--- src/rtl/rdi_dla_adapter_gen2_if.sv ---
// DLA and RDI flit/handshake bundle for rdi_dla_adapter_gen2.
// master = adapter side, slave = DLA/RDI environment side.
interface rdi_dla_adapter_gen2_if #(
    parameter int DATA_W = 64
);
    logic [DATA_W-1:0] dla_data_in;
    logic              dla_valid_in;
    logic              dla_on_off_out;
    logic [DATA_W-1:0] dla_data_out;
    logic              dla_valid_out;
    logic              dla_on_off_in;
    logic [DATA_W-1:0] lp_data;
    logic              lp_valid;
    logic              lp_irdy;
    logic              pl_trdy;
    logic [DATA_W-1:0] pl_data;
    logic              pl_valid;
    logic              pl_crd_rtn;
    logic              lp_crd_rtn;

    modport master (
        input  dla_data_in, dla_valid_in, dla_on_off_in,
        input  pl_trdy, pl_data, pl_valid, pl_crd_rtn,
        output dla_on_off_out, dla_data_out, dla_valid_out,
        output lp_data, lp_valid, lp_irdy, lp_crd_rtn
    );

    modport slave (
        output dla_data_in, dla_valid_in, dla_on_off_in,
        output pl_trdy, pl_data, pl_valid, pl_crd_rtn,
        input  dla_on_off_out, dla_data_out, dla_valid_out,
        input  lp_data, lp_valid, lp_irdy, lp_crd_rtn
    );
endinterface

--- src/rtl/rdi_dla_adapter_gen2.sv ---
// DLA<->RDI adapter: credit-controlled TX FIFO, RX FIFO with credit return, IDLE/ACTIVE/DRAIN sequencing.
// Define ADAPTER_PERF_CNT_EN to add the tx/rx flit counter outputs.
module rdi_dla_adapter_gen2 #(
    parameter  int DATA_W   = 64,
    parameter  int TX_DEPTH = 8,
    parameter  int RX_DEPTH = 8,
    parameter  int CRD_INIT = 8,
    localparam int CRD_W    = $clog2(CRD_INIT + 1)
) (
    input  logic                   clk_i,
    input  logic                   rst_n,
    input  logic                   enable,
    rdi_dla_adapter_gen2_if.master bus,
    output logic [1:0]             state_o,
    output logic [CRD_W-1:0]       tx_credits_o,
    output logic                   crd_err_o,
    output logic                   rx_ovf_o
`ifdef ADAPTER_PERF_CNT_EN
    ,
    output logic [31:0]            tx_flit_cnt_o,
    output logic [31:0]            rx_flit_cnt_o
`endif
);

    localparam int TX_AW = $clog2(TX_DEPTH);
    localparam int RX_AW = $clog2(RX_DEPTH);

    typedef enum logic [1:0] {
        ST_IDLE   = 2'd0,
        ST_ACTIVE = 2'd1,
        ST_DRAIN  = 2'd2
    } state_t;

    state_t state_q, state_d;

    // TX FIFO
    logic [DATA_W-1:0] tx_mem [TX_DEPTH];
    logic [TX_AW:0]    tx_wr_q, tx_rd_q;
    logic              tx_empty, tx_full, tx_push;

    // TX launch register and credits
    logic [DATA_W-1:0] lp_data_q;
    logic              lp_valid_q;
    logic [CRD_W-1:0]  credits_q;
    logic              crd_err_q;
    logic              launch;

    // RX FIFO
    logic [DATA_W-1:0] rx_mem [RX_DEPTH];
    logic [RX_AW:0]    rx_wr_q, rx_rd_q;
    logic              rx_empty, rx_full, rx_push, rx_pop;
    logic              rx_ovf_q, lp_crd_rtn_q;

    assign tx_empty = (tx_wr_q == tx_rd_q);
    assign tx_full  = (tx_wr_q[TX_AW] != tx_rd_q[TX_AW]) &&
                      (tx_wr_q[TX_AW-1:0] == tx_rd_q[TX_AW-1:0]);
    assign rx_empty = (rx_wr_q == rx_rd_q);
    assign rx_full  = (rx_wr_q[RX_AW] != rx_rd_q[RX_AW]) &&
                      (rx_wr_q[RX_AW-1:0] == rx_rd_q[RX_AW-1:0]);

    // ------------------------------------------------------------------
    // Enable sequencing
    // ------------------------------------------------------------------
    always_ff @(posedge clk_i or negedge rst_n) begin
        if (!rst_n) state_q <= ST_IDLE;
        else        state_q <= state_d;
    end

    // NOTE: state_d gets a default before the case so no path leaves it unassigned (no latch).
    always_comb begin
        state_d = state_q;
        unique case (state_q)
            ST_IDLE:   if (enable) state_d = ST_ACTIVE;
            ST_ACTIVE: if (!enable) state_d = ST_DRAIN;
            ST_DRAIN: begin
                if (enable)                       state_d = ST_ACTIVE;
                else if (tx_empty && !lp_valid_q) state_d = ST_IDLE;
            end
            default:   state_d = ST_IDLE;
        endcase
    end

    // ------------------------------------------------------------------
    // TX path: DLA -> FIFO -> launch register -> RDI
    // ------------------------------------------------------------------
    assign bus.dla_on_off_out = (state_q == ST_ACTIVE) && !tx_full;
    assign tx_push = bus.dla_valid_in && bus.dla_on_off_out;
    assign launch  = !tx_empty && (credits_q != '0) &&
                     (!lp_valid_q || bus.pl_trdy) && (state_q != ST_IDLE);

    // NOTE: storage arrays carry no reset; occupancy is governed solely by the reset pointers.
    always_ff @(posedge clk_i) begin
        if (tx_push) tx_mem[tx_wr_q[TX_AW-1:0]] <= bus.dla_data_in;
    end

    // NOTE: sequential state uses non-blocking assignments so every register samples pre-edge values.
    always_ff @(posedge clk_i or negedge rst_n) begin
        if (!rst_n) begin
            tx_wr_q <= '0;
            tx_rd_q <= '0;
        end else begin
            if (tx_push) tx_wr_q <= tx_wr_q + (TX_AW+1)'(1);
            if (launch)  tx_rd_q <= tx_rd_q + (TX_AW+1)'(1);
        end
    end

    always_ff @(posedge clk_i or negedge rst_n) begin
        if (!rst_n) begin
            lp_data_q  <= '0;
            lp_valid_q <= 1'b0;
        end else if (launch) begin
            lp_data_q  <= tx_mem[tx_rd_q[TX_AW-1:0]];
            lp_valid_q <= 1'b1;
        end else if (bus.pl_trdy) begin
            lp_valid_q <= 1'b0;
        end
    end

    // A return in the launch cycle cancels the spend; a return at full budget is a peer error.
    always_ff @(posedge clk_i or negedge rst_n) begin
        if (!rst_n) begin
            credits_q <= CRD_W'(CRD_INIT);
            crd_err_q <= 1'b0;
        end else begin
            unique case ({launch, bus.pl_crd_rtn})
                2'b10: credits_q <= credits_q - CRD_W'(1);
                2'b01: begin
                    if (credits_q == CRD_W'(CRD_INIT)) crd_err_q <= 1'b1;
                    else                               credits_q <= credits_q + CRD_W'(1);
                end
                default: ;
            endcase
        end
    end

    assign bus.lp_data  = lp_data_q;
    assign bus.lp_valid = lp_valid_q;
    assign bus.lp_irdy  = (state_q != ST_IDLE);

    // ------------------------------------------------------------------
    // RX path: RDI -> FIFO -> DLA, one credit back per drained flit
    // ------------------------------------------------------------------
    assign rx_pop  = !rx_empty && bus.dla_on_off_in;
    assign rx_push = bus.pl_valid && (!rx_full || rx_pop);

    always_ff @(posedge clk_i) begin
        if (rx_push) rx_mem[rx_wr_q[RX_AW-1:0]] <= bus.pl_data;
    end

    always_ff @(posedge clk_i or negedge rst_n) begin
        if (!rst_n) begin
            rx_wr_q      <= '0;
            rx_rd_q      <= '0;
            rx_ovf_q     <= 1'b0;
            lp_crd_rtn_q <= 1'b0;
        end else begin
            if (rx_push) rx_wr_q <= rx_wr_q + (RX_AW+1)'(1);
            if (rx_pop)  rx_rd_q <= rx_rd_q + (RX_AW+1)'(1);
            if (bus.pl_valid && !rx_push) rx_ovf_q <= 1'b1;
            lp_crd_rtn_q <= rx_pop;
        end
    end

    // Head is masked while empty so the uninitialised array never reaches the port.
    assign bus.dla_valid_out = !rx_empty;
    assign bus.dla_data_out  = rx_empty ? '0 : rx_mem[rx_rd_q[RX_AW-1:0]];
    assign bus.lp_crd_rtn    = lp_crd_rtn_q;

    assign state_o      = state_q;
    assign tx_credits_o = credits_q;
    assign crd_err_o    = crd_err_q;
    assign rx_ovf_o     = rx_ovf_q;

`ifdef ADAPTER_PERF_CNT_EN
    logic [31:0] tx_cnt_q, rx_cnt_q;

    always_ff @(posedge clk_i or negedge rst_n) begin
        if (!rst_n) begin
            tx_cnt_q <= '0;
            rx_cnt_q <= '0;
        end else begin
            if (lp_valid_q && bus.pl_trdy) tx_cnt_q <= tx_cnt_q + 32'd1;
            if (rx_push)                   rx_cnt_q <= rx_cnt_q + 32'd1;
        end
    end

    assign tx_flit_cnt_o = tx_cnt_q;
    assign rx_flit_cnt_o = rx_cnt_q;
`endif

endmodule
--- src/flat_wrapper.sv ---
// flat-port wrapper written by rule: the top's interface ports become plain ports
module rdi_dla_adapter_gen2_flat 
#(
    parameter  int DATA_W   = 64,
    parameter  int TX_DEPTH = 8,
    parameter  int RX_DEPTH = 8,
    parameter  int CRD_INIT = 8,
    localparam int CRD_W    = $clog2(CRD_INIT + 1)
)
  (clk_i, rst_n, enable, state_o, tx_credits_o, crd_err_o, rx_ovf_o, bus_dla_data_in, bus_dla_valid_in, bus_dla_on_off_in, bus_pl_trdy, bus_pl_data, bus_pl_valid, bus_pl_crd_rtn, bus_dla_on_off_out, bus_dla_data_out, bus_dla_valid_out, bus_lp_data, bus_lp_valid, bus_lp_irdy, bus_lp_crd_rtn);
  rdi_dla_adapter_gen2_if #(.DATA_W(DATA_W)) bus_i ();
  input  logic clk_i;
  input  logic rst_n;
  input  logic enable;
  output logic [1:0] state_o;
  output logic [CRD_W-1:0] tx_credits_o;
  output logic crd_err_o;
  output logic rx_ovf_o;
  input wire logic [$bits(bus_i.dla_data_in)-1:0] bus_dla_data_in;
  input wire logic [$bits(bus_i.dla_valid_in)-1:0] bus_dla_valid_in;
  input wire logic [$bits(bus_i.dla_on_off_in)-1:0] bus_dla_on_off_in;
  input wire logic [$bits(bus_i.pl_trdy)-1:0] bus_pl_trdy;
  input wire logic [$bits(bus_i.pl_data)-1:0] bus_pl_data;
  input wire logic [$bits(bus_i.pl_valid)-1:0] bus_pl_valid;
  input wire logic [$bits(bus_i.pl_crd_rtn)-1:0] bus_pl_crd_rtn;
  output wire logic [$bits(bus_i.dla_on_off_out)-1:0] bus_dla_on_off_out;
  output wire logic [$bits(bus_i.dla_data_out)-1:0] bus_dla_data_out;
  output wire logic [$bits(bus_i.dla_valid_out)-1:0] bus_dla_valid_out;
  output wire logic [$bits(bus_i.lp_data)-1:0] bus_lp_data;
  output wire logic [$bits(bus_i.lp_valid)-1:0] bus_lp_valid;
  output wire logic [$bits(bus_i.lp_irdy)-1:0] bus_lp_irdy;
  output wire logic [$bits(bus_i.lp_crd_rtn)-1:0] bus_lp_crd_rtn;
  assign bus_i.dla_data_in = bus_dla_data_in;
  assign bus_i.dla_valid_in = bus_dla_valid_in;
  assign bus_i.dla_on_off_in = bus_dla_on_off_in;
  assign bus_i.pl_trdy = bus_pl_trdy;
  assign bus_i.pl_data = bus_pl_data;
  assign bus_i.pl_valid = bus_pl_valid;
  assign bus_i.pl_crd_rtn = bus_pl_crd_rtn;
  assign bus_dla_on_off_out = bus_i.dla_on_off_out;
  assign bus_dla_data_out = bus_i.dla_data_out;
  assign bus_dla_valid_out = bus_i.dla_valid_out;
  assign bus_lp_data = bus_i.lp_data;
  assign bus_lp_valid = bus_i.lp_valid;
  assign bus_lp_irdy = bus_i.lp_irdy;
  assign bus_lp_crd_rtn = bus_i.lp_crd_rtn;
  rdi_dla_adapter_gen2 #(.DATA_W(DATA_W), .TX_DEPTH(TX_DEPTH), .RX_DEPTH(RX_DEPTH), .CRD_INIT(CRD_INIT)) u_core (.clk_i(clk_i), .rst_n(rst_n), .enable(enable), .bus(bus_i), .state_o(state_o), .tx_credits_o(tx_credits_o), .crd_err_o(crd_err_o), .rx_ovf_o(rx_ovf_o));
endmodule
--- config.mk ---
export PLATFORM = asap7
export DESIGN_NAME = rdi_dla_adapter_gen2_flat
export DESIGN_NICKNAME = d
export VERILOG_FILES = /design/src/rtl/rdi_dla_adapter_gen2_if.sv /design/src/rtl/rdi_dla_adapter_gen2.sv /design/src/flat_wrapper.sv
export SDC_FILE = /design/constraint.sdc
export NUM_CORES = 1
export LEC_CHECK = 0
export BUFFER_PORTS_ARGS = -buffer_cell BUFx2_ASAP7_75t_R
export CORE_ASPECT_RATIO = 1.25
export CORE_MARGIN = 1.5
export CORE_UTILIZATION = 65
export CORNER = BC
export CTS_CLUSTER_DIAMETER = 40
export DETAILED_ROUTE_END_ITERATION = 6
export GPL_TIMING_DRIVEN = 0
export PLACE_DENSITY = 0.89
export SKIP_LAST_GASP = 1
export SLEW_MARGIN = 20
export SYNTH_ARGS = -nofsm -noshare
export SYNTH_HDL_FRONTEND = slang
export SYNTH_SLANG_ARGS = --single-unit
--- constraint.sdc ---
# times in ps, capacitances in fF
create_clock -name clk_i -period 550 [get_ports clk_i]
set_clock_uncertainty 5 [all_clocks]
set_input_delay 27.5 -clock clk_i [delete_from_list [all_inputs] [get_ports clk_i]]
set_output_delay 27.5 -clock clk_i [all_outputs]
set_load 3 [all_outputs]
==> impl_metrics.yaml, run 1 <==
status:
  status: "finished clean"
power_and_ir_drop:
  ir_drop_v: 0.00717
  p_int_mw: 11.8
  p_per_area_mw_per_mm2: 21800
  seq_power_share: 0.390
  p_sw_frac: 0.357
  p_sw_mw: 6.53
  p_leak_nw: 505
  pwr-share-clk: 0.116
  comb_power_share: 0.493
placement:
  place.port_buffers: 276
  placed_area_sq_um: 769
  hpwl_um: 12500
  place.gp.congestion: 0.612
route:
  wl_per_cell_um: 2.47
  drtIter0Drc: 1160
  wirelength_um: 18000
  ant_nets: 0
  vias_per_cell: 7.62
  dr.pass1.iters: 4
  route.detailed.drc: 0
  wl_m4_um: 2530
  dr_wl_m3_um: 9640
  vias: 55600
  wirelength_m2_um: 5340
grt:
  grt_pass1_wl_um: 27300
  grt_usage: 0.156
  grt_pass1_vias: 51400
  grt_max_degree: 39
  gr-total-overflow: 0
yosys:
  synth_commonest_cells: "1055 x AO21x1, 1024 x DFFHQNx1, 970 x NOR2x1"
  synth_top_area_cell: "DFFHQNx1"
  synth_cell_type_count: 31
  netlist_area_sq_um: 734
  yosysWarningCount: 1
  netlist_instances: 5799
  synthTopCellsByArea: "DFFHQNx1 41%, AO21x1 13%, NOR2x1 12%, OA211x2 8.2%, NAND2x1 6.2%"
  ys_ff_latch: 1114
  synth_most_common_cell: "AO21x1"
  synth_seq_area_share: 0.453
  ys_async_sr_fraction: 0.0808
  ys.flop_type: "DFFHQNx1"
  syn_avg_cell_area_sq_um: 0.127
  synth_top_area_share: 0.407
cells_and_area:
  utilization: 0.751
  diodes: 0
  fill_cells: 4764
  syn2layout_area_growth_pct: 14.5
  postLayoutCellArea_sq_um: 840
  num-nets-final: 7042
  drive_gt1_frac: 0.303
clock_tree:
  cts_tree: "done"
  clk_path_buf_depth: 3
  cts_resized: 0
  root_buffer: "BUFx8"
  clock-sinks: 1114
  h-tree-depth: 2
  clk_pin_slew_ps: 19
  cts_buffers: 52
  clkLatencyLatePin_ps: 87
critical_path:
  cp_max_fo: 10
  critPathLaunchType: "register"
  end_kind: "primary output"
  path_class: "reg2out"
  required_ps: 518
  worstPathArrival_ps: 374
sta:
  relSlewSlack: 0.576
  finalSetupViolCount: 0
  tns_ps: 0
  finalCritPeriodShare: 0.739
  finalHoldViolCount: 0
  fmax_ghz: 2.46
  worstMarginPinSlew_ps: 136
  slew_viol_final: 0
  rsz0062_at_grt: "no"
  fin_crit_ps: 406
die:
  die-height_um: 40.6
  die_x_um: 33.1
  die_area_sq_mm: 0.00134
  num_rows: 138
  initial_core_util: 0.656
  core_sq_mm: 0.00112
  ios: 277
min_path:
  hold_class: "in2reg"
job:
  maxCapViolCount: 0
power by group through the flow:
stage               registers, mW  logic [mW]  clock network (mW)
floorplan                    7.13        7.24                   0
global placement             7.20        8.45                   0
detailed placement           7.23        8.55                   0
CTS                          7.13        8.90                2.12
global route                 7.22        9.36                2.20
finish                       7.15        9.03                2.13
registers in the layout, summed over array words and instances (netlist names), 4 cells and up:
register             cells
u_core.tx_wr_q           4
u_core.bus.lp_data      64
u_core.tx_rd_q           4
u_core.tx_mem          512
u_core.rx_mem          512
u_core.rx_wr_q           4
u_core.rx_rd_q           4
u_core.tx_credits_o      4
worst max-delay path: stages (launching register included):
cell	delay, ps
DFFASRHQNx1	47
BUFx2	36
INVx1	42
BUFx2	37
BUFx2	28
OA211x2	35
OR3x1	22
AND3x1	14
BUFx2	18
timing repair:
| action | 4_1_cts | 5_1_grt |
|---|---|---|
| setup buffers | 0 | 0 |
| endpoints found under the setup margin | 0 | 0 |
| endpoints found under the hold margin | 1134 | 0 |
| hold buffers | 685 | 0 |
per-stage QoR:
stage	setup slack [ps]	power, mW	instances	hold slack [ps]
2_1_floorplan	291	14.4	5888	-3.29
3_3_place_gp	244	15.7	6510	31.9
3_5_place_dp	244	15.8	6512	29.1
4_1_cts	147	18.2	7292	0.0321
5_1_grt	139	18.8	7292	1.39
6_report	144	18.3	7292	4.52
layout make-up:
cell class,instances,area (sq um),share of cell area
Clock inverter,17,1.55,0.00184
Buffer,457,38.8,0.0462
Tie cell,90,3.94,0.00468
Inverter,603,26.4,0.0314
Clock buffer,78,20.3,0.0241
Tap cell,346,10.1,0.0120
Multi-Input combinational cell,3624,336,0.400
Timing Repair Buffer,963,70.7,0.0841
Sequential cell,1114,333,0.396
final timing paths:
kind | start | end | slack (ps) | depth (start not counted)
max | u_core.rx_rd_q[1] | bus_dla_data_out[44] | 144 | 8
min | bus_pl_data[35] | u_core.rx_mem[5][35] | 5 | 6
max reg2reg | u_core.rx_wr_q[2] | u_core.rx_mem[3][45] | 242 | 9
min reg2reg | u_core.rx_ovf_o | u_core.rx_ovf_o | 34 | 1
max in group asynchronous | rst_n | u_core.bus.lp_data[62] | 432 | 8
min in group asynchronous | rst_n | u_core.bus.lp_data[28] | 20 | 7
metal layers:
metal / up-vias / GRT usage / part of all wire
M2: 29500 / 0.333 / 0.30
M3: 4473 / 0.360 / 0.54
M7: - / 0 / 0.000056
M1: 21100 / - / -
M4: 382 / 0.0346 / 0.14
M5: 6 / 0.0270 / 0.027
M6: 2 / 0 / 0.00033
cell families (layout without fill, tap and decap cells):
group           Yosys count  count (layout)  share of synthesized area
simple gates           1975            1975                      0.237
compound gates         1623            1623                      0.215
flops                  1114            1114                      0.453
buf+inv                1060            2118                     0.0888
xor+xnor                 25              25                    0.00546
fa+ha+maj                 1               1                   0.000278
other cells               1              90                  0.0000596
cells in the final DEF (no fill, tap or decap), types with 90 or more instances in the layout:
cell	instances
TIEHIx1	90
NAND2x1	516
DFFHQNx1	1024
AO21x1	1055
OR3x1	260
OA211x2	513
NOR2x1	970
DFFASRHQNx1	90
INVx1	604
BUFx2	1312
AND3x1	197
Note: power is estimated with default switching activity, not from simulation.
==> inputs of run 2 (changes only) <==
--- a/config.mk
+++ b/config.mk
@@ -8,12 +8,12 @@
 export BUFFER_PORTS_ARGS = -buffer_cell BUFx2_ASAP7_75t_R
 export CORE_ASPECT_RATIO = 1.25
 export CORE_MARGIN = 1.5
-export CORE_UTILIZATION = 65
+export CORE_UTILIZATION = 56
 export CORNER = BC
 export CTS_CLUSTER_DIAMETER = 40
 export DETAILED_ROUTE_END_ITERATION = 6
 export GPL_TIMING_DRIVEN = 0
-export PLACE_DENSITY = 0.89
+export PLACE_DENSITY = 0.82
 export SKIP_LAST_GASP = 1
 export SLEW_MARGIN = 20
 export SYNTH_ARGS = -nofsm -noshare
==> constraint.sdc (replaced) <==
# times in ps, capacitances in fF
create_clock -name clk_i -period 340 [get_ports clk_i]
set_clock_uncertainty 5 [all_clocks]
set_input_delay 17 -clock clk_i [delete_from_list [all_inputs] [get_ports clk_i]]
set_output_delay 17 -clock clk_i [all_outputs]
set_load 3 [all_outputs]
==> impl_metrics.yaml, run 2 (synthesis gave the netlist of run 1 again) <==
sta:
  finalHoldViolCount: 0
  fin_crit_ps: 334
  fmax_ghz: 3.00
  setup_ws_ps: 6.15
  finalCritPeriodShare: 0.982
  worstMarginPinSlew_ps: 133
  rsz0062_at_grt: "yes"
  relSlewSlack: 0.585
  slew_viol_final: 0
  tns_ps: 0
  finalSetupViolCount: 0
critical_path:
  reg2reg_from: "u_core.tx_rd_q[1]"
  max_stage_delay_ps: 41
  required_ps: 318
  end_kind: "primary output"
  slowest_stage: "DFFASRHQNx1"
  startpoint: "u_core.rx_rd_q[0]"
  path_class: "reg2out"
  r2r_end: "u_core.tx_credits_o[2]"
  worstPathArrival_ps: 312
  reg2reg_setup_slack_ps: 42
  critPathLaunchType: "register"
  cp_max_fo: 10
  reg2reg_depth: 11
  cp_cell_sequence: "BUFx2 > BUFx2 > BUFx2 > NAND2x1 > OA211x2 > OR3x1 > AND3x1 > BUFx2"
  path_common_cell: "BUFx2"
cells_and_area:
  num-nets-final: 7208
  drive_gt1_frac: 0.320
  diodes: 0
  register_area_sq_um: 333
  fill_cells: 6155
  postLayoutCellArea_sq_um: 855
  layout_common_cells: "1457 x BUFx2, 1055 x AO21x1, 1024 x DFFHQNx1"
  syn2layout_area_growth_pct: 16.5
  multi_input_comb_area_sq_um: 336
  mostFrequentLayoutCell: "BUFx2"
route:
  wirelength_m2_um: 5750
  ant_nets: 0
  dr_wl_m3_um: 9890
  route.detailed.drc: 0
  wirelength_um: 18200
  wl_m4_um: 2250
  vias: 55900
  wl_per_cell_um: 2.44
  vias_per_cell: 7.46
  dr.pass1.iters: 5
  drtIter0Drc: 1249
die:
  die-height_um: 43.5
  initial_core_util: 0.564
  die_x_um: 35.4
  core_sq_mm: 0.00130
  ios: 277
  num_rows: 149
  die_area_sq_mm: 0.00154
status:
  status: "finished clean"
placement:
  place.port_buffers: 276
  dp_worst_setup_slack_ps: 39.2
  hpwl_um: 12800
  place.gp.congestion: 0.592
  placed_area_sq_um: 769
min_path:
  hold_class: "in2reg"
  min_from: "bus_dla_data_in[2]"
  whs_endpoint: "u_core.tx_mem[0][2]"
  min_path_cells: 7
clock_tree:
  clkLatencyLatePin_ps: 85
  clock-sinks: 1114
  clk_path_buf_depth: 3
  cts_tree: "done"
  root_buffer: "BUFx8"
  h-tree-depth: 2
  cts_buffers: 53
  clk_pin_slew_ps: 22
power_and_ir_drop:
  p_sw_frac: 0.354
  ir_drop_v: 0.0216
  p_per_area_mw_per_mm2: 34800
  comb_power_share: 0.494
  p_sw_mw: 10.5
  p_int_mw: 19.2
  seq_power_share: 0.388
  pwr-share-clk: 0.119
  p_leak_nw: 513
grt:
  gr-total-overflow: 0
  grt_pass1_vias: 51500
  grt_max_degree: 39
  grt_pass1_wl_um: 27700
  grt_usage: 0.138
job:
  maxCapViolCount: 0
run 2: cell count changes in the layout (fill, tap and decap cells not counted), sizes merged:
cell	before	now
CKINVDC	0	1
BUF	1498	1673
INV	620	611
run 2: final cells by class:
type | instances | share of cell area
Multi-Input combinational cell | 3624 | 0.393
Inverter | 603 | 0.0309
Sequential cell | 1114 | 0.389
Timing Repair Buffer | 1128 | 0.0969
Buffer | 457 | 0.0459
Clock inverter | 9 | 0.00118
Tap cell | 373 | 0.0127
Tie cell | 90 | 0.00461
Clock buffer | 88 | 0.0256
run 2: power by group through the flow:
stage / logic, mW / clock network, mW / registers, mW
2_1_floorplan: 11.7 / 0 / 11.5
3_3_place_gp: 13.7 / 0 / 11.7
3_5_place_dp: 13.9 / 0 / 11.7
4_1_cts: 14.5 / 3.53 / 11.5
5_1_grt: 15.2 / 3.65 / 11.7
6_report: 14.7 / 3.53 / 11.5
run 2: critical path, delay by kind of cell (launching register included):
kind / cells / cell delay, ps
and+or+nand+nor: 3 / 48
AOI/OAI and AO/OA: 1 / 26
buffers and inverters: 4 / 106
DFF: 1 / 41
run 2: stage by stage:
step | hold slack, ps | total power [mW] | utilization | cells
after floorplan | -13.8 | 23.3 | - | 5888
after global placement | 21.2 | 25.4 | 0.591 | 6537
after detailed placement | 20.6 | 25.6 | 0.591 | 6539
after CTS | 0.148 | 29.5 | 0.657 | 7483
after global routing | 4.16 | 30.5 | 0.657 | 7486
final | 8.72 | 29.8 | 0.657 | 7486
run 2: how the worst max path moves through the flow:
stage | endpoint | depth (start not counted) | slack (ps)
after floorplan | u_core.tx_credits_o[2] | 12 | 81
after global placement | bus_dla_data_out[43] | 8 | 40
after detailed placement | bus_dla_data_out[43] | 8 | 39
after CTS | bus_dla_data_out[43] | 8 | -3
after global routing | bus_dla_data_out[43] | 8 | -3
final | bus_dla_data_out[43] | 8 | 6
run 2: repair_timing:
item,in CTS,in global routing
setup buffers,3,3
setup endpoints to repair,64,54
endpoints found under the hold margin,1135,0
resized for setup,15,14
hold buffers,844,0
run 2: per-layer routing:
| layer | global-route usage | up-vias | part of all wire |
|---|---|---|---|
| M6 | 0 | 0 | 0.00016 |
| M1 | - | 21500 | - |
| M5 | 0.0185 | 2 | 0.020 |
| M4 | 0.0274 | 301 | 0.12 |
| M3 | 0.320 | 4001 | 0.54 |
| M7 | 0 | - | 0 |
| M2 | 0.294 | 30100 | 0.31 |
